`src/rtl/game_viewport_pkg.sv`:
```
// game_viewport_pkg: screen/game geometry shared by the viewport mapper and its counters.
package game_viewport_pkg;
  localparam int VGA_H_VISIBLE_AREA    = 640;
  localparam int VGA_V_VISIBLE_AREA    = 480;
  localparam int PACMAN_H_VISIBLE_AREA = 224;
  localparam int PACMAN_V_VISIBLE_AREA = 288;
  function automatic int cnt_width(input int n);
    return n > 1 ? $clog2(n) : 1;
  endfunction
endpackage

```
`src/rtl/game_viewport_scale_counter.sv`:
```
// scale_counter: replication counter plus game-coordinate counter for one axis of the viewport.
module scale_counter
  import game_viewport_pkg::*;
#(
  parameter int MAX   = 223,
  parameter int LIMIT = 1
) (
  input  logic                           clk,
  input  logic                           rst,
  input  logic                           init_i,
  input  logic                           step_i,
  output logic                           active_d_o,
  output logic                           rep_zero_d_o,
  output logic [cnt_width(MAX+1)-1:0]    coord_d_o,
  output logic [cnt_width(MAX+1)-1:0]    coord_q_o
);
  localparam int CW = cnt_width(MAX + 1);
  localparam int RW = cnt_width(LIMIT);
  logic          active_q, active_d, adv, wrap, last;
  logic [RW-1:0] rep_q, rep_d;
  logic [CW-1:0] coord_q, coord_d;
  assign adv  = step_i & active_q;
  assign wrap = rep_q == RW'(LIMIT - 1);
  assign last = coord_q == CW'(MAX);
  // the final coordinate holds its value when the window closes
  always_comb begin
    active_d = init_i | (active_q & ~(adv & wrap & last));
    coord_d  = init_i ? '0 : (adv & wrap & ~last) ? coord_q + CW'(1) : coord_q;
    rep_d    = init_i ? '0 : adv ? (wrap ? '0 : rep_q + RW'(1)) : rep_q;
  end
  always_ff @(posedge clk) begin
    active_q <= rst ? 1'b0 : active_d;
    coord_q  <= rst ? '0 : coord_d;
    rep_q    <= rst ? '0 : rep_d;
  end
  assign active_d_o   = active_d;
  assign rep_zero_d_o = rep_d == '0;
  assign coord_d_o    = coord_d;
  assign coord_q_o    = coord_q;
endmodule

```
`src/rtl/game_viewport.sv`:
```
// game_viewport: maps VGA beam counters onto the scaled 224x288 game window.
// Defining VIEWPORT_BORDER_EN adds a registered `border` output for a 1-px ring around the window.
module game_viewport
  import game_viewport_pkg::*;
#(
  parameter int H_SCALE  = 1,
  parameter int V_SCALE  = 1,
  parameter int H_OFFSET = 208,
  parameter int V_OFFSET = 96
) (
  input  logic       vga_pix_clk,
  input  logic       rst,
  input  logic [9:0] vga_sx,
  input  logic [9:0] vga_sy,
  input  logic       vga_de,
  output logic [7:0] sx,
  output logic [8:0] sy,
  output logic       game_pix_stb,
  output logic       frame_stb,
  output logic       display_enabled
`ifdef VIEWPORT_BORDER_EN
  ,
  output logic       border
`endif
);
  if (H_SCALE < 1 || V_SCALE < 1) begin : g_scale_err
    $error("game_viewport: H_SCALE and V_SCALE must be >= 1");
  end
  if (H_OFFSET + PACMAN_H_VISIBLE_AREA * H_SCALE > VGA_H_VISIBLE_AREA) begin : g_h_err
    $error("game_viewport: window exceeds visible width");
  end
  if (V_OFFSET + PACMAN_V_VISIBLE_AREA * V_SCALE > VGA_V_VISIBLE_AREA) begin : g_v_err
    $error("game_viewport: window exceeds visible height");
  end
  logic       line_start, v_act_d, h_act_d, v_rep0_d, h_rep0_d, de_d, stb_d, fs_d;
  logic [7:0] sx_d;
  logic [8:0] sy_d;
  assign line_start = vga_sx == '0;
  scale_counter #(.MAX(PACMAN_V_VISIBLE_AREA - 1), .LIMIT(V_SCALE)) u_v (
    .clk          (vga_pix_clk),
    .rst          (rst),
    .init_i       (line_start && vga_sy == 10'(V_OFFSET)),
    .step_i       (line_start),
    .active_d_o   (v_act_d),
    .rep_zero_d_o (v_rep0_d),
    .coord_d_o    (sy_d),
    .coord_q_o    (sy)
  );
  // horizontal sees the already-updated vertical state, so a line-start init on H_OFFSET==0 works
  scale_counter #(.MAX(PACMAN_H_VISIBLE_AREA - 1), .LIMIT(H_SCALE)) u_h (
    .clk          (vga_pix_clk),
    .rst          (rst),
    .init_i       (v_act_d && vga_sx == 10'(H_OFFSET)),
    .step_i       (v_act_d),
    .active_d_o   (h_act_d),
    .rep_zero_d_o (h_rep0_d),
    .coord_d_o    (sx_d),
    .coord_q_o    (sx)
  );
  assign de_d  = h_act_d & v_act_d & vga_de;
  assign stb_d = de_d & h_rep0_d;
  assign fs_d  = stb_d & (sx_d == '0) & (sy_d == '0) & v_rep0_d;
  always_ff @(posedge vga_pix_clk) begin
    display_enabled <= rst ? 1'b0 : de_d;
    game_pix_stb    <= rst ? 1'b0 : stb_d;
    frame_stb       <= rst ? 1'b0 : fs_d;
  end
`ifdef VIEWPORT_BORDER_EN
  localparam int BL = H_OFFSET - 1;
  localparam int BR = H_OFFSET + PACMAN_H_VISIBLE_AREA * H_SCALE;
  localparam int BT = V_OFFSET - 1;
  localparam int BB = V_OFFSET + PACMAN_V_VISIBLE_AREA * V_SCALE;
  if (H_OFFSET < 1 || V_OFFSET < 1) begin : g_border_err
    $error("game_viewport: border ring needs H_OFFSET and V_OFFSET >= 1");
  end
  logic in_x, in_y, border_d;
  assign in_x     = vga_sx >= 10'(BL) && vga_sx <= 10'(BR);
  assign in_y     = vga_sy >= 10'(BT) && vga_sy <= 10'(BB);
  assign border_d = vga_de && ((in_y && (vga_sx == 10'(BL) || vga_sx == 10'(BR))) ||
                               (in_x && (vga_sy == 10'(BT) || vga_sy == 10'(BB))));
  always_ff @(posedge vga_pix_clk) border <= rst ? 1'b0 : border_d;
`endif
endmodule
```
`config.mk`:
```
export PLATFORM = asap7
export DESIGN_NAME = game_viewport
export DESIGN_NICKNAME = d
export VERILOG_FILES = /design/src/rtl/game_viewport_pkg.sv /design/src/rtl/game_viewport_scale_counter.sv /design/src/rtl/game_viewport.sv
export SDC_FILE = /design/constraint.sdc
export NUM_CORES = 1
export LEC_CHECK = 0
export ABC_AREA = 0
export BUFFER_PORTS_ARGS = -buffer_cell BUFx4_ASAP7_75t_R
export CAP_MARGIN = 10
export CORE_UTILIZATION = 40
export CORNER = TC
export DETAILED_ROUTE_END_ITERATION = 8
export PLACE_DENSITY = 0.66
export SYNTH_ARGS = -nofsm -noshare
export SYNTH_HDL_FRONTEND = slang
export SYNTH_HIERARCHICAL = 1
export SYNTH_MINIMUM_KEEP_SIZE = 0
export SYNTH_SLANG_ARGS = --single-unit
```
`constraint.sdc`:
```
# times in ps, capacitances in fF
create_clock -name vga_pix_clk -period 410 [get_ports vga_pix_clk]
set_input_delay 41 -clock vga_pix_clk [delete_from_list [all_inputs] [get_ports vga_pix_clk]]
set_output_delay 41 -clock vga_pix_clk [all_outputs]
set_load 5 [all_outputs]
```
After elaboration in Yosys (flattened, before gate mapping)
Cells that the tools add are included.
{"block": "word_totals", "elab_cells": 58, "mem_bits_ro": 0, "mem_bits_rw": 0, "register_bits": 24, "latch_bits": 0, "input_bits": 23, "n_memories": 0, "output_inout_bits": 20}
{"block": "classes", "muxes": 10, "magnitude_cmp": 0, "reduce_logical": 5, "bitwise": 26, "multipliers": 0, "n_eq_ne": 4, "add_sub_neg": 4, "div": 0, "shift": 0}
{"cell": "two-way mux 9 bit", "n": 2}
{"cell": "bitwise AND 1 bit", "n": 16}
{"cell": "two-way mux 8 bit", "n": 2}
{"cell": "equality test 10 x 7 -> 1 bit (second input constant)", "n": 1}
{"cell": "equality test 10 x 8 -> 1 bit (second input constant)", "n": 1}
{"cell": "zero test 10 bit", "n": 1}
{"cell": "adder 9 x 1 -> 9 bit (second input constant)", "n": 1}
{"cell": "equality test 9 bit (second input constant)", "n": 1}
{"cell": "zero test 9 bit", "n": 1}
{"cell": "adder 8 x 1 -> 8 bit (second input constant)", "n": 1}
{"cell": "equality test 8 bit (second input constant)", "n": 1}
{"cell": "zero test 8 bit", "n": 1}
{"cell": "inverter 1 bit", "n": 8}
{"cell": "two-way mux 1 bit", "n": 6}
{"cell": "adder 1 bit (second input constant)", "n": 2}
{"cell": "logical AND 1 bit", "n": 2}
{"cell": "OR 1 bit", "n": 2}

Depth between registers and ports, before layout
Gate-level depths: netlist (run 1).
{"block": "logic_depth", "ltp_word": 19, "mapped_depth": 13}

Modules after synthesis
The synthesis (run 1) kept the hierarchy.
{"module": "scale_counter at u_v", "cells_per_inst": 81, "seq_area_each_um2": 3.208, "n_inst": 1, "area_per_inst_um2": 9.375}
{"module": "scale_counter at u_h", "cells_per_inst": 77, "seq_area_each_um2": 2.916, "n_inst": 1, "area_per_inst_um2": 8.981}
{"module": "game_viewport", "cells_per_inst": 30, "seq_area_each_um2": 0.875, "n_inst": 1, "area_per_inst_um2": 3.543}

Worst setup path before layout (run 1)
No wires, ideal clock.
{"block": "synth_path", "path_kind": "input -> register", "start": "input vga_sx[1]", "end": "register frame_stb", "arrival_time_ps": 435.6, "cell_stages": 12, "slack_ps": -46.5, "cell_sequence": "OR4x2 > NOR3x2 > AND4x2 > BUFx2 > OR2x2 > AND5x1 > BUFx2 > INVx1 > OA211x2 > OR4x1 > NOR3x1 > AND5x1"}
{"block": "synth_between", "word_cells_on_any_way": 36}
{"element": "start, declared", "line": "game_viewport.sv:13", "source": "input logic [9:0] vga_sx,"}
{"element": "zero test 10 bit *", "line": "game_viewport.sv:38", "source": "assign line_start = vga_sx == '0;"}
{"element": "via line_start", "line": "game_viewport.sv:35", "source": "logic line_start, v_act_d, h_act_d, v_rep0_d, h_rep0_d, de_d, stb_d, fs_d;"}
{"element": "bitwise AND 1 bit", "line": "game_viewport_scale_counter.sv:22", "source": "assign adv = step_i & active_q;"}
{"element": "bitwise AND 1 bit (2 in a row)", "line": "game_viewport_scale_counter.sv:27", "source": "active_d = init_i | (active_q & ~(adv & wrap & last));"}
{"element": "inverter 1 bit", "line": "game_viewport_scale_counter.sv:27"}
{"element": "bitwise AND 1 bit", "line": "game_viewport_scale_counter.sv:27"}
{"element": "OR 1 bit *", "line": "game_viewport_scale_counter.sv:27"}
{"element": "via v_act_d", "line": "game_viewport.sv:35"}
{"element": "bitwise AND 1 bit", "line": "game_viewport_scale_counter.sv:22"}
{"element": "bitwise AND 1 bit (2 in a row)", "line": "game_viewport_scale_counter.sv:28", "source": "coord_d = init_i ? '0 : (adv & wrap & ~last) ? coord_q + CW'(1) : coord_q;"}
{"element": "two-way mux 8 bit", "line": "game_viewport_scale_counter.sv:28"}
{"element": "two-way mux 8 bit *", "line": "game_viewport_scale_counter.sv:28"}
{"element": "via sx_d[7]", "line": "game_viewport.sv:36", "source": "logic [7:0] sx_d;"}
{"element": "zero test 8 bit *", "line": "game_viewport.sv:62", "source": "assign fs_d = stb_d & (sx_d == '0) & (sy_d == '0) & v_rep0_d;"}
{"element": "bitwise AND 1 bit * (3 in a row)", "line": "game_viewport.sv:62"}
{"element": "end signal, assigned", "line": "game_viewport.sv:66", "source": "frame_stb <= rst ? 1'b0 : fs_d;"}
{"element": "end, declared", "line": "game_viewport.sv:19", "source": "output logic frame_stb,"}
The timed path passes the listed nets; every way through them passes the cells marked *.
A chain may end at the register's enable or synchronous reset.

Worst setup path after layout (run 1)
{"block": "layout_path", "start": "register u_v.coord_q[0] (netlist: u_v/coord_q_o[0])", "end": "register frame_stb"}
{"block": "layout_between", "word_cells_on_any_way": 31}
{"element": "start, declared", "line": "game_viewport_scale_counter.sv:21", "source": "logic [CW-1:0] coord_q, coord_d;"}
{"element": "start signal, assigned", "line": "game_viewport_scale_counter.sv:33", "source": "coord_q <= rst ? '0 : coord_d;"}
{"element": "equality test 9 bit *", "line": "game_viewport_scale_counter.sv:24", "source": "assign last = coord_q == CW'(MAX);"}
{"element": "bitwise AND 1 bit *", "line": "game_viewport_scale_counter.sv:27"}
{"element": "inverter 1 bit *", "line": "game_viewport_scale_counter.sv:27"}
{"element": "bitwise AND 1 bit *", "line": "game_viewport_scale_counter.sv:27"}
{"element": "OR 1 bit *", "line": "game_viewport_scale_counter.sv:27"}
{"element": "via v_act_d", "line": "game_viewport.sv:35"}
{"element": "bitwise AND 1 bit", "line": "game_viewport_scale_counter.sv:22"}
{"element": "bitwise AND 1 bit (2 in a row)", "line": "game_viewport_scale_counter.sv:28"}
{"element": "two-way mux 8 bit", "line": "game_viewport_scale_counter.sv:28"}
{"element": "two-way mux 8 bit *", "line": "game_viewport_scale_counter.sv:28"}
{"element": "via sx_d[5]", "line": "game_viewport.sv:36"}
{"element": "zero test 8 bit *", "line": "game_viewport.sv:62"}
{"element": "bitwise AND 1 bit * (3 in a row)", "line": "game_viewport.sv:62"}
Marked as above.

==> impl_metrics.py, run 1 <==
metrics = {
    "placement": {
        "place.detailed.instances": 303,
        "placedInstanceArea_sq_um": 29.6,
        "dp_hpwl_microns": 403,
        "port-buffer-count": 42,
        "routability_driven_placement_congestion_ratio": 0.534,
    },
    "clock_network": {
        "clock_tree.buffer_depth": 2,
        "cts_tree": "built",
        "clk_transition_reported_paths_ps": 41,
        "post_cts.repair.setup_buffers": 0,
        "cts-resized-gates": 0,
        "clock_sinks": 24,
        "clk_latency_ps": 49,
        "cts-buffers-inserted": 3,
        "clk_tree_root_cell": "BUFx2_ASAP7_75t_R",
        "cts_hold_buffers": 0,
        "cts_max_level": 1,
    },
    "die": {
        "start_util_pct": 40.9,
        "floorplan.core_area_sq_um": 53.5,
        "dieArea_sq_um": 88.3,
        "core.rowCount": 27,
        "die_x_microns": 9.40,
        "die_h_microns": 9.40,
        "floorplan.io_pins": 43,
    },
    "sta": {
        "timing_max_transition_violations_final": 0,
        "finalSetupViolations": 0,
        "number_of_endpoints_with_negative_hold_slack_in_the_final_report": 0,
        "finalWorstPathRequiredPeriod_ps": 401,
        "clk_skew_ps": 4.16,
        "rsz0062_at_grt": "false",
        "maxSlewHeadroom_pct": 82.4,
        "period_share_pct": 97.7,
        "maxClockFrequency_ghz": 2.50,
        "worst_pin_slew_ps": 56.3,
    },
    "yosys": {
        "post_synth_num_cell_types": 27,
        "syn_area_per_cell_sq_um": 0.116,
        "synth_largest_type_area_fraction_pct": 32.0,
        "synth_area_leader_cell": "DFFHQNx1_ASAP7_75t_R",
        "synth_sequential_area_ratio_pct": 32.0,
        "post_synthesis_cell_area_sq_um": 21.9,
        "synth_commonest_cells": "35 x INVx1_ASAP7_75t_R, 24 x DFFHQNx1_ASAP7_75t_R, 17 x AND3x1_ASAP7_75t_R",
        "async_reset_ff_share_pct": 0,
        "syn_nets": 211,
        "postSynthCellCount": 188,
        "ys_dominant_reg_cell": "DFFHQNx1_ASAP7_75t_R",
        "yosys-top-cells-area": "DFFHQNx1_ASAP7_75t_R 32%, INVx1_ASAP7_75t_R 7.0%, AND3x1_ASAP7_75t_R 6.8%",
        "synth.ff_latch_count": 24,
        "synth_warnings": 34,
        "yosys.cell_count.top_type": "INVx1_ASAP7_75t_R",
    },
    "setup_path": {
        "reg2reg_setup_slack_ps": 9,
        "worst_path_largest_cell_delay_ps": 61,
        "critPathKind": "reg2reg",
        "cp_data_required_time_ps": 450,
        "critical_path.reg2reg.startpoint": "u_v/coord_q_o[0]",
        "setup.worst_path.start_class": "register",
        "worstPathBufferInverterCount": 1,
        "worst_ep_arrival_time_ps": 440,
        "regToRegEndpoint": "frame_stb",
        "worst_setup_path_end_kind": "register",
        "crit_chain": "OR4x1, OR4x2, OA21x2, OR2x6, INVx4, OR5x1, XNOR2x2, AND3x1, OR4x1, NOR3x1, AND5x1",
        "worstRegToRegCells": 11,
        "critical_path.most_common_cell": "OR4x1_ASAP7_75t_R",
        "cp_max_fanout": 5,
        "timing.critical_path.max_delay_family": "simple AND/OR/NAND/NOR gates",
        "critical_path.slowest_cell": "DFFHQNx1_ASAP7_75t_R",
    },
    "power_and_ir_drop": {
        "peakVddDrop_uv": 928,
        "totalPowerFinal_w": 0.000106,
        "power_per_cell_area_nw_per_um2": 3560,
        "static-leakage-power_nw": 33.4,
    },
    "grt": {
        "grt_start_max_net_pins": 13,
        "grt_pass1_wl_microns": 774,
        "grt.total_usage_pct": 6.75,
        "number_of_global_route_vias_before_repair": 1763,
        "overall_overflow_remaining_after_global_route": 0,
    },
    "drt": {
        "ant_nets": 0,
        "wire_per_inst_microns": 1.57,
        "detail_route.wirelength_microns": 479,
        "firstDrtPassIters": 4,
        "routed_via_density": 6.10,
        "detailed_route_via_count": 1868,
        "remaining_drc_errors": 0,
        "first_iter_violations": 36,
    },
    "hold_path": {
        "min-delay-start": "rst",
        "hold_critical_path_depth": 2,
        "worstHoldEndpoint": "u_h/rep_q",
        "timing.hold.worst.class": "in2reg",
    },
    "run_status": {
        "run_status": "finished, final reports clean",
    },
    "finish": {
        "layout-drive-gt1-share_pct": 43.3,
        "nets": 277,
        "syn2layout_area_growth_pct": 36.1,
        "final_design_area_no_fill_sq_um": 29.8,
        "utilization_pct": 55.7,
        "finish.cell_count_without_fillers": 306,
        "antenna_cells_inserted": 0,
    },
    "flow_run": {
        "maxCapViolations": 0,
    },
}
==> per-stage QoR <==
stage                     TNS (ps)  worst slack (ps)  hold slack, ps
final                            0              9.32            10.7
after global routing             0             0.197            10.0
after CTS                        0              8.44            9.89
after detailed placement     -32.3             -32.3            71.5
after global placement       -27.4             -27.4            71.3
after floorplan              -21.7             -21.7            38.3
==> cells by family after synthesis <==
logic type,share of synthesized area [%]
simple gates,45.8
buf+inv,9.25
flops,32.0
compound gates,10.8
xor+xnor,2.20
==> metal layers <==
layer / vias to the layer above / GRT usage (%) / wire, microns / part of all wire (%)
M1: 786 / - / - / -
M2: 955 / 15.0 / 194 / 41
M3: 104 / 12.7 / 219 / 46
M4: 23 / 2.75 / 47 / 9.8
M5: 0 / 2.48 / 17 / 3.5
M6: 0 / 0 / 0 / 0
M7: - / 0 / 0 / 0
==> worst reg2reg max path, stage by stage (launching register included) <==
cell and delay, ps:
DFFHQNx1_ASAP7_75t_R 61, OR4x1_ASAP7_75t_R 48, OR4x2_ASAP7_75t_R 49, OA21x2_ASAP7_75t_R 28, OR2x6_ASAP7_75t_R 30, INVx4_ASAP7_75t_R 9
OR5x1_ASAP7_75t_R 25, XNOR2x2_ASAP7_75t_R 39, AND3x1_ASAP7_75t_R 17, OR4x1_ASAP7_75t_R 39, NOR3x1_ASAP7_75t_R 12, AND5x1_ASAP7_75t_R 36
==> worst max path at each step <==
stage / start / to / cells after the start
after floorplan: vga_sx[8] / frame_stb / 13
after global placement: vga_sx[8] / frame_stb / 14
after detailed placement: vga_sx[8] / frame_stb / 14
after CTS: u_v/coord_q_o[0] / frame_stb / 11
after global routing: u_v/coord_q_o[0] / frame_stb / 11
final: u_v/coord_q_o[0] / frame_stb / 11
==> where the power goes <==
group | internal, W | switching [W]
clock | 0.00000770 | 0.0000207
sequential | 0.0000686 | 0.00000000000625
combinational | 0.00000592 | 0.00000319
==> cells in the final DEF (no fill, tap or decap) <==
cell type / count
AND3x1_ASAP7_75t_R: 17
AND3x2_ASAP7_75t_R: 7
AND4x1_ASAP7_75t_R: 5
AND4x2_ASAP7_75t_R: 1
AND5x1_ASAP7_75t_R: 5
AND5x2_ASAP7_75t_R: 1
AO21x1_ASAP7_75t_R: 5
AOI211x1_ASAP7_75t_R: 4
BUFx2_ASAP7_75t_R: 3
BUFx3_ASAP7_75t_R: 24
BUFx4_ASAP7_75t_R: 42
DFFHQNx1_ASAP7_75t_R: 24
INVx1_ASAP7_75t_R: 32
INVx2_ASAP7_75t_R: 3
INVx4_ASAP7_75t_R: 1
NAND2x1_ASAP7_75t_R: 9
NAND3x1_ASAP7_75t_R: 1
NOR2x1_ASAP7_75t_R: 12
NOR3x1_ASAP7_75t_R: 1
NOR3x2_ASAP7_75t_R: 1
OA211x2_ASAP7_75t_R: 4
OA21x2_ASAP7_75t_R: 4
OAI21x1_ASAP7_75t_R: 3
OR2x2_ASAP7_75t_R: 12
OR2x6_ASAP7_75t_R: 1
OR3x1_ASAP7_75t_R: 9
OR4x1_ASAP7_75t_R: 10
OR4x2_ASAP7_75t_R: 2
OR5x1_ASAP7_75t_R: 6
XNOR2x2_ASAP7_75t_R: 3
==> sequential cells by signal, summed over array words and instances, names as in the netlist <==
signal           cells
u_v/coord_q_o        9
u_h/coord_q_o        8
display_enabled      1
frame_stb            1
game_pix_stb         1
u_h/active_q         1
u_h/rep_q            1
u_v/active_q         1
u_v/rep_q            1
==> layout make-up <==
| class | count | area [sq um] |
|---|---|---|
| inverters | 36 | 1.66 |
| well taps | 54 | 1.57 |
| fillers | 312 | 23.7 |
| multi-input cells | 123 | 13.0 |
| repair buffers | 66 | 6.39 |
| clock buffers | 3 | 0.219 |
| flip-flops and latches | 24 | 7.00 |
Note: power is estimated with default switching activity, not from simulation.
==> run 2, diff against run 1 <==
BUFFER_PORTS_ARGS = -buffer_cell BUFx2_ASAP7_75t_R   (was -buffer_cell BUFx4_ASAP7_75t_R)
==> impl_metrics.py, run 2 (synthesized netlist as in run 1, its figures left out) <==
metrics = {
    "run_status": {
        "run_status": "finished, final reports clean",
    },
    "finish": {
        "layout.cells.most_common": "BUFx2_ASAP7_75t_R",
        "utilization_pct": 53.2,
        "antenna_cells_inserted": 0,
        "nets": 276,
        "layout_common_cells": "45 x BUFx2_ASAP7_75t_R, 32 x INVx1_ASAP7_75t_R, 24 x DFFHQNx1_ASAP7_75t_R",
        "largest_register_ffs": 9,
        "layout-drive-gt1-share_pct": 43.0,
        "syn2layout_area_growth_pct": 30.1,
    },
    "clock_network": {
        "clk_tree_root_cell": "BUFx2_ASAP7_75t_R",
        "clock_tree.buffer_depth": 2,
        "cts_max_level": 1,
        "clk_latency_ps": 49,
        "clk_transition_reported_paths_ps": 40,
        "cts_tree": "built",
        "cts-buffers-inserted": 3,
        "clock_sinks": 24,
    },
    "die": {
        "start_util_pct": 40.9,
        "die_x_microns": 9.40,
        "floorplan.core_area_sq_um": 53.5,
        "floorplan.io_pins": 43,
        "die_h_microns": 9.40,
        "core.rowCount": 27,
        "dieArea_sq_um": 88.3,
    },
    "setup_path": {
        "worst_ep_arrival_time_ps": 441,
        "cp_max_fanout": 5,
        "cp_data_required_time_ps": 449,
        "critical_path.reg2reg.startpoint": "u_v/coord_q_o[0]",
        "worst_setup_path_end_kind": "register",
        "critPathKind": "reg2reg",
        "cp-startpoint": "u_v/coord_q_o[0]",
        "reg2reg_setup_slack_ps": 8,
        "setup.worst_path.start_class": "register",
    },
    "drt": {
        "detail_route.wirelength_microns": 464,
        "wire_per_inst_microns": 1.52,
        "ant_nets": 0,
        "detailed_route_via_count": 1867,
        "routed_via_density": 6.12,
        "remaining_drc_errors": 0,
        "firstDrtPassIters": 4,
        "first_iter_violations": 33,
    },
    "flow_run": {
        "maxCapViolations": 0,
    },
    "hold_path": {
        "timing.hold.worst.class": "in2reg",
        "min-delay-start": "vga_de",
    },
    "grt": {
        "grt_pass1_wl_microns": 769,
        "overall_overflow_remaining_after_global_route": 0,
        "number_of_global_route_vias_before_repair": 1753,
        "grt.total_usage_pct": 6.74,
        "grt_start_max_net_pins": 13,
    },
    "sta": {
        "finalSetupTns_ps": 0,
        "worst_pin_slew_ps": 54.4,
        "timing_max_transition_violations_final": 0,
        "finalHoldWorstSlack_ps": 4.25,
        "rsz0062_at_grt": "false",
        "clk_skew_ps": 4.68,
        "maxSlewHeadroom_pct": 83.0,
        "number_of_endpoints_with_negative_hold_slack_in_the_final_report": 0,
        "finalSetupViolations": 0,
        "finalWorstPathRequiredPeriod_ps": 402,
        "period_share_pct": 98.0,
        "maxClockFrequency_ghz": 2.49,
    },
    "power_and_ir_drop": {
        "power_per_cell_area_nw_per_um2": 3640,
        "static-leakage-power_nw": 30.2,
        "peakVddDrop_uv": 1190,
    },
    "placement": {
        "routability_driven_placement_congestion_ratio": 0.527,
        "port-buffer-count": 42,
        "dp_hpwl_microns": 390,
    },
}
-- run 2: cell types whose count changed in the layout (fill, tap and decap cells not counted), sizes merged --
cell	delta
BUF	-1
-- run 2: final timing paths --
path	endpoint	cells past startpoint
max	frame_stb	11
max reg2reg	frame_stb	11
min reg2reg	u_h/coord_q_o[3]	1
min	display_enabled	2
-- run 2: area by class of cell --
| type | instances | area [sq um] |
|---|---|---|
| clock buffer | 3 | 0.219 |
| fill | 326 | 25.0 |
| multi-input combinational | 123 | 13.0 |
| tap | 54 | 1.57 |
| sequential | 24 | 7.00 |
| inverter | 36 | 1.66 |
| timing repair buffer | 65 | 5.07 |
-- run 2: what timing repair did --
item	in CTS	in global routing
resized for setup	0	0
hold buffers	0	0
setup buffers	0	1
endpoints found under the setup margin	0	1
-- run 2: stage by stage --
stage / setup WS, ps / instance area, sq um / instances / total power (W)
after detailed placement: -26.1 / 28.2 / 301 / 0.0000789
after floorplan: -21.7 / 22.1 / 188 / 0.0000741
after global routing: 0.193 / 28.5 / 305 / 0.000107
after CTS: 6.35 / 28.4 / 304 / 0.000105
final: 8.13 / 28.5 / 305 / 0.000104
after global placement: -20.1 / 28.2 / 301 / 0.0000788
-- run 2: power breakdown --
part	internal (W)	total [W]	leakage (nW)	switching, W
registers	0.0000686	0.0000686	5.24	0.00000000000642
clock network	0.00000770	0.0000281	0.205	0.0000204
logic	0.00000383	0.00000707	24.7	0.00000321
total	0.0000801	0.000104	30.2	0.0000236
-- run 2: routing by layer --
metal | part of all wire (%) | wire length (microns) | global-route usage (%) | up-vias
M7 | 0 | 0 | 0 | -
M6 | 0 | 0 | 0 | 0
M5 | 4.3 | 20 | 2.68 | 0
M4 | 10 | 47 | 2.61 | 27
M3 | 43 | 199 | 11.9 | 107
M2 | 42 | 196 | 15.9 | 949
M1 | - | - | - | 784
-- run 2: worst max-delay path, cell delays in order (launching register included) --
cell and delay (ps):
DFFHQNx1_ASAP7_75t_R 60, OR4x1_ASAP7_75t_R 49, OR4x2_ASAP7_75t_R 49, OA21x2_ASAP7_75t_R 28, OR2x6_ASAP7_75t_R 29, INVx4_ASAP7_75t_R 9, OR5x1_ASAP7_75t_R 25, XNOR2x2_ASAP7_75t_R 38
AND3x1_ASAP7_75t_R 17, OR4x1_ASAP7_75t_R 36, NOR3x1_ASAP7_75t_R 12, AND5x1_ASAP7_75t_R 37
==> run 3, diff against run 2 <==
CORE_UTILIZATION = 49   (was 40)
PLACE_DENSITY = 0.78   (was 0.66)
==> impl_metrics.py, run 3 (synthesized netlist as in run 1, its figures left out) <==
metrics = {
    "power_and_ir_drop": {
        "clock_power_share_pct": 29.3,
        "pint_w": 0.0000810,
        "totalPowerFinal_w": 0.000107,
        "total_switching_power_w": 0.0000258,
        "static-leakage-power_nw": 29.2,
        "power.share.sequential_pct": 64.1,
        "power_frac_comb_pct": 6.6,
        "peakVddDrop_uv": 1230,
        "power_per_cell_area_nw_per_um2": 3820,
        "power_switching_share_pct": 24.2,
    },
    "placement": {
        "port-buffer-count": 42,
        "dp_hpwl_microns": 368,
        "routability_driven_placement_congestion_ratio": 0.515,
    },
    "clock_network": {
        "cts-resized-gates": 0,
        "cts-buffers-inserted": 3,
        "clock_sinks": 24,
        "post_cts.repair.setup_buffers": 0,
        "clk_latency_ps": 52,
        "clk_tree_root_cell": "BUFx2_ASAP7_75t_R",
        "cts_hold_buffers": 0,
        "clock_tree.buffer_depth": 2,
        "cts_max_level": 1,
        "clk_transition_reported_paths_ps": 46,
        "cts_tree": "built",
    },
    "sta": {
        "maxSlewHeadroom_pct": 82.7,
        "timing_max_transition_violations_final": 0,
        "finalSetupTns_ps": 0,
        "rsz0062_at_grt": "false",
        "period_share_pct": 97.9,
        "finalWorstPathRequiredPeriod_ps": 401,
        "finalSetupViolations": 0,
        "maxClockFrequency_ghz": 2.49,
        "worst_pin_slew_ps": 55.3,
        "clk_skew_ps": 5.80,
        "number_of_endpoints_with_negative_hold_slack_in_the_final_report": 0,
    },
    "die": {
        "floorplan.core_area_sq_um": 43.0,
        "dieArea_sq_um": 75.4,
        "die_x_microns": 8.69,
        "start_util_pct": 50.9,
        "floorplan.io_pins": 43,
        "die_h_microns": 8.69,
        "core.rowCount": 24,
    },
    "setup_path": {
        "cp_data_required_time_ps": 449,
        "crit_chain": "OR4x1, OR4x2, OA21x2, OR2x6, INVx4, OR5x1, XNOR2x2, AND3x1, OR4x1, NOR3x1, AND5x1",
        "worst_path_largest_cell_delay_ps": 62,
        "worst_ep_arrival_time_ps": 440,
        "critPathKind": "reg2reg",
        "critical_path.most_common_cell": "OR4x1_ASAP7_75t_R",
        "worst_setup_path_end_kind": "register",
        "setup.worst_path.start_class": "register",
        "worstPathBufferInverterCount": 1,
        "cp_max_fanout": 5,
        "reg2reg_setup_slack_ps": 9,
        "critical_path.slowest_cell": "DFFHQNx1_ASAP7_75t_R",
        "timing.critical_path.max_delay_family": "simple AND/OR/NAND/NOR gates",
    },
    "grt": {
        "overall_overflow_remaining_after_global_route": 0,
        "grt.total_usage_pct": 7.31,
        "number_of_global_route_vias_before_repair": 1784,
        "grt_start_max_net_pins": 15,
        "grt_pass1_wl_microns": 726,
    },
    "drt": {
        "ant_nets": 0,
        "firstDrtPassIters": 3,
        "wire_per_inst_microns": 1.50,
        "first_iter_violations": 8,
        "detailed_route_via_count": 1854,
        "routed_via_density": 6.28,
        "remaining_drc_errors": 0,
        "detail_route.wirelength_microns": 443,
    },
    "finish": {
        "layout_common_cells": "45 x BUFx2_ASAP7_75t_R, 32 x INVx1_ASAP7_75t_R, 24 x DFFHQNx1_ASAP7_75t_R",
        "multi_input_comb_area_sq_um": 13.0,
        "largest_register_ffs": 9,
        "fill_cells": 266,
        "layout.cells.most_common": "BUFx2_ASAP7_75t_R",
        "syn2layout_area_growth_pct": 27.6,
        "layout-drive-gt1-share_pct": 42.1,
        "nets": 271,
        "sequential_cell_area_sq_um": 7.00,
        "antenna_cells_inserted": 0,
    },
    "flow_run": {
        "maxCapViolations": 0,
    },
    "hold_path": {
        "timing.hold.worst.class": "in2reg",
    },
    "run_status": {
        "run_status": "finished, final reports clean",
    },
}
run 3: cell type report:
cell class              count  share of cell area [%]
flip-flops and latches     24                    25.0
repair buffers             60                    16.6
clock inverters             1                   0.261
multi-input cells         123                    46.4
clock buffers               3                   0.782
well taps                  48                    5.01
inverters                  36                    5.95
run 3: power groups by stage:
stage	registers (W)	logic (W)	clock network, W
after floorplan	0.0000718	0.00000230	0
after global placement	0.0000718	0.00000694	0
after detailed placement	0.0000718	0.00000701	0
after CTS	0.0000685	0.00000703	0.0000319
after global routing	0.0000685	0.00000734	0.0000332
final	0.0000685	0.00000701	0.0000313
run 3: through the flow:
step | cells | hold WS (ps) | area [sq um] | worst slack [ps] | utilization, %
4_1_cts | 295 | 0.246 | 27.9 | 7.72 | 64.9
6_report | 295 | 0.561 | 27.9 | 8.80 | 64.9
2_1_floorplan | 188 | 38.3 | 22.1 | -21.7 | -
3_5_place_dp | 291 | 65.4 | 27.7 | -26.5 | 64.3
5_1_grt | 295 | 0.376 | 27.9 | 1.45 | 64.9
3_3_place_gp | 291 | 64.7 | 27.7 | -24.3 | 64.3
run 3: worst paths after layout:
kind,start,to,cells past startpoint
setup / recovery,u_v/coord_q_o[3],frame_stb,11
hold / removal,vga_de,display_enabled,2
setup reg to reg,u_v/coord_q_o[3],frame_stb,11
hold reg to reg,u_h/coord_q_o[3],u_h/coord_q_o[3],2
run 3: worst reg2reg max path: cells and delay by family, from the launching register on:
| kind | cells | stage delay, ps |
|---|---|---|
| compound gates | 1 | 28 |
| xor+xnor | 1 | 38 |
| buf+inv | 1 | 9 |
| flops | 1 | 62 |
| simple gates | 8 | 253 |
run 3: layer usage:
metal	vias to the layer above	part of all wire (%)	routed length, microns	global-route usage [%]
M2	952	37	165	14.7
M7	-	0	0	0
M1	775	-	-	-
M6	0	0	0	0
M4	29	7.9	35	2.22
M5	0	6.3	28	3.28
M3	98	48	213	15.3
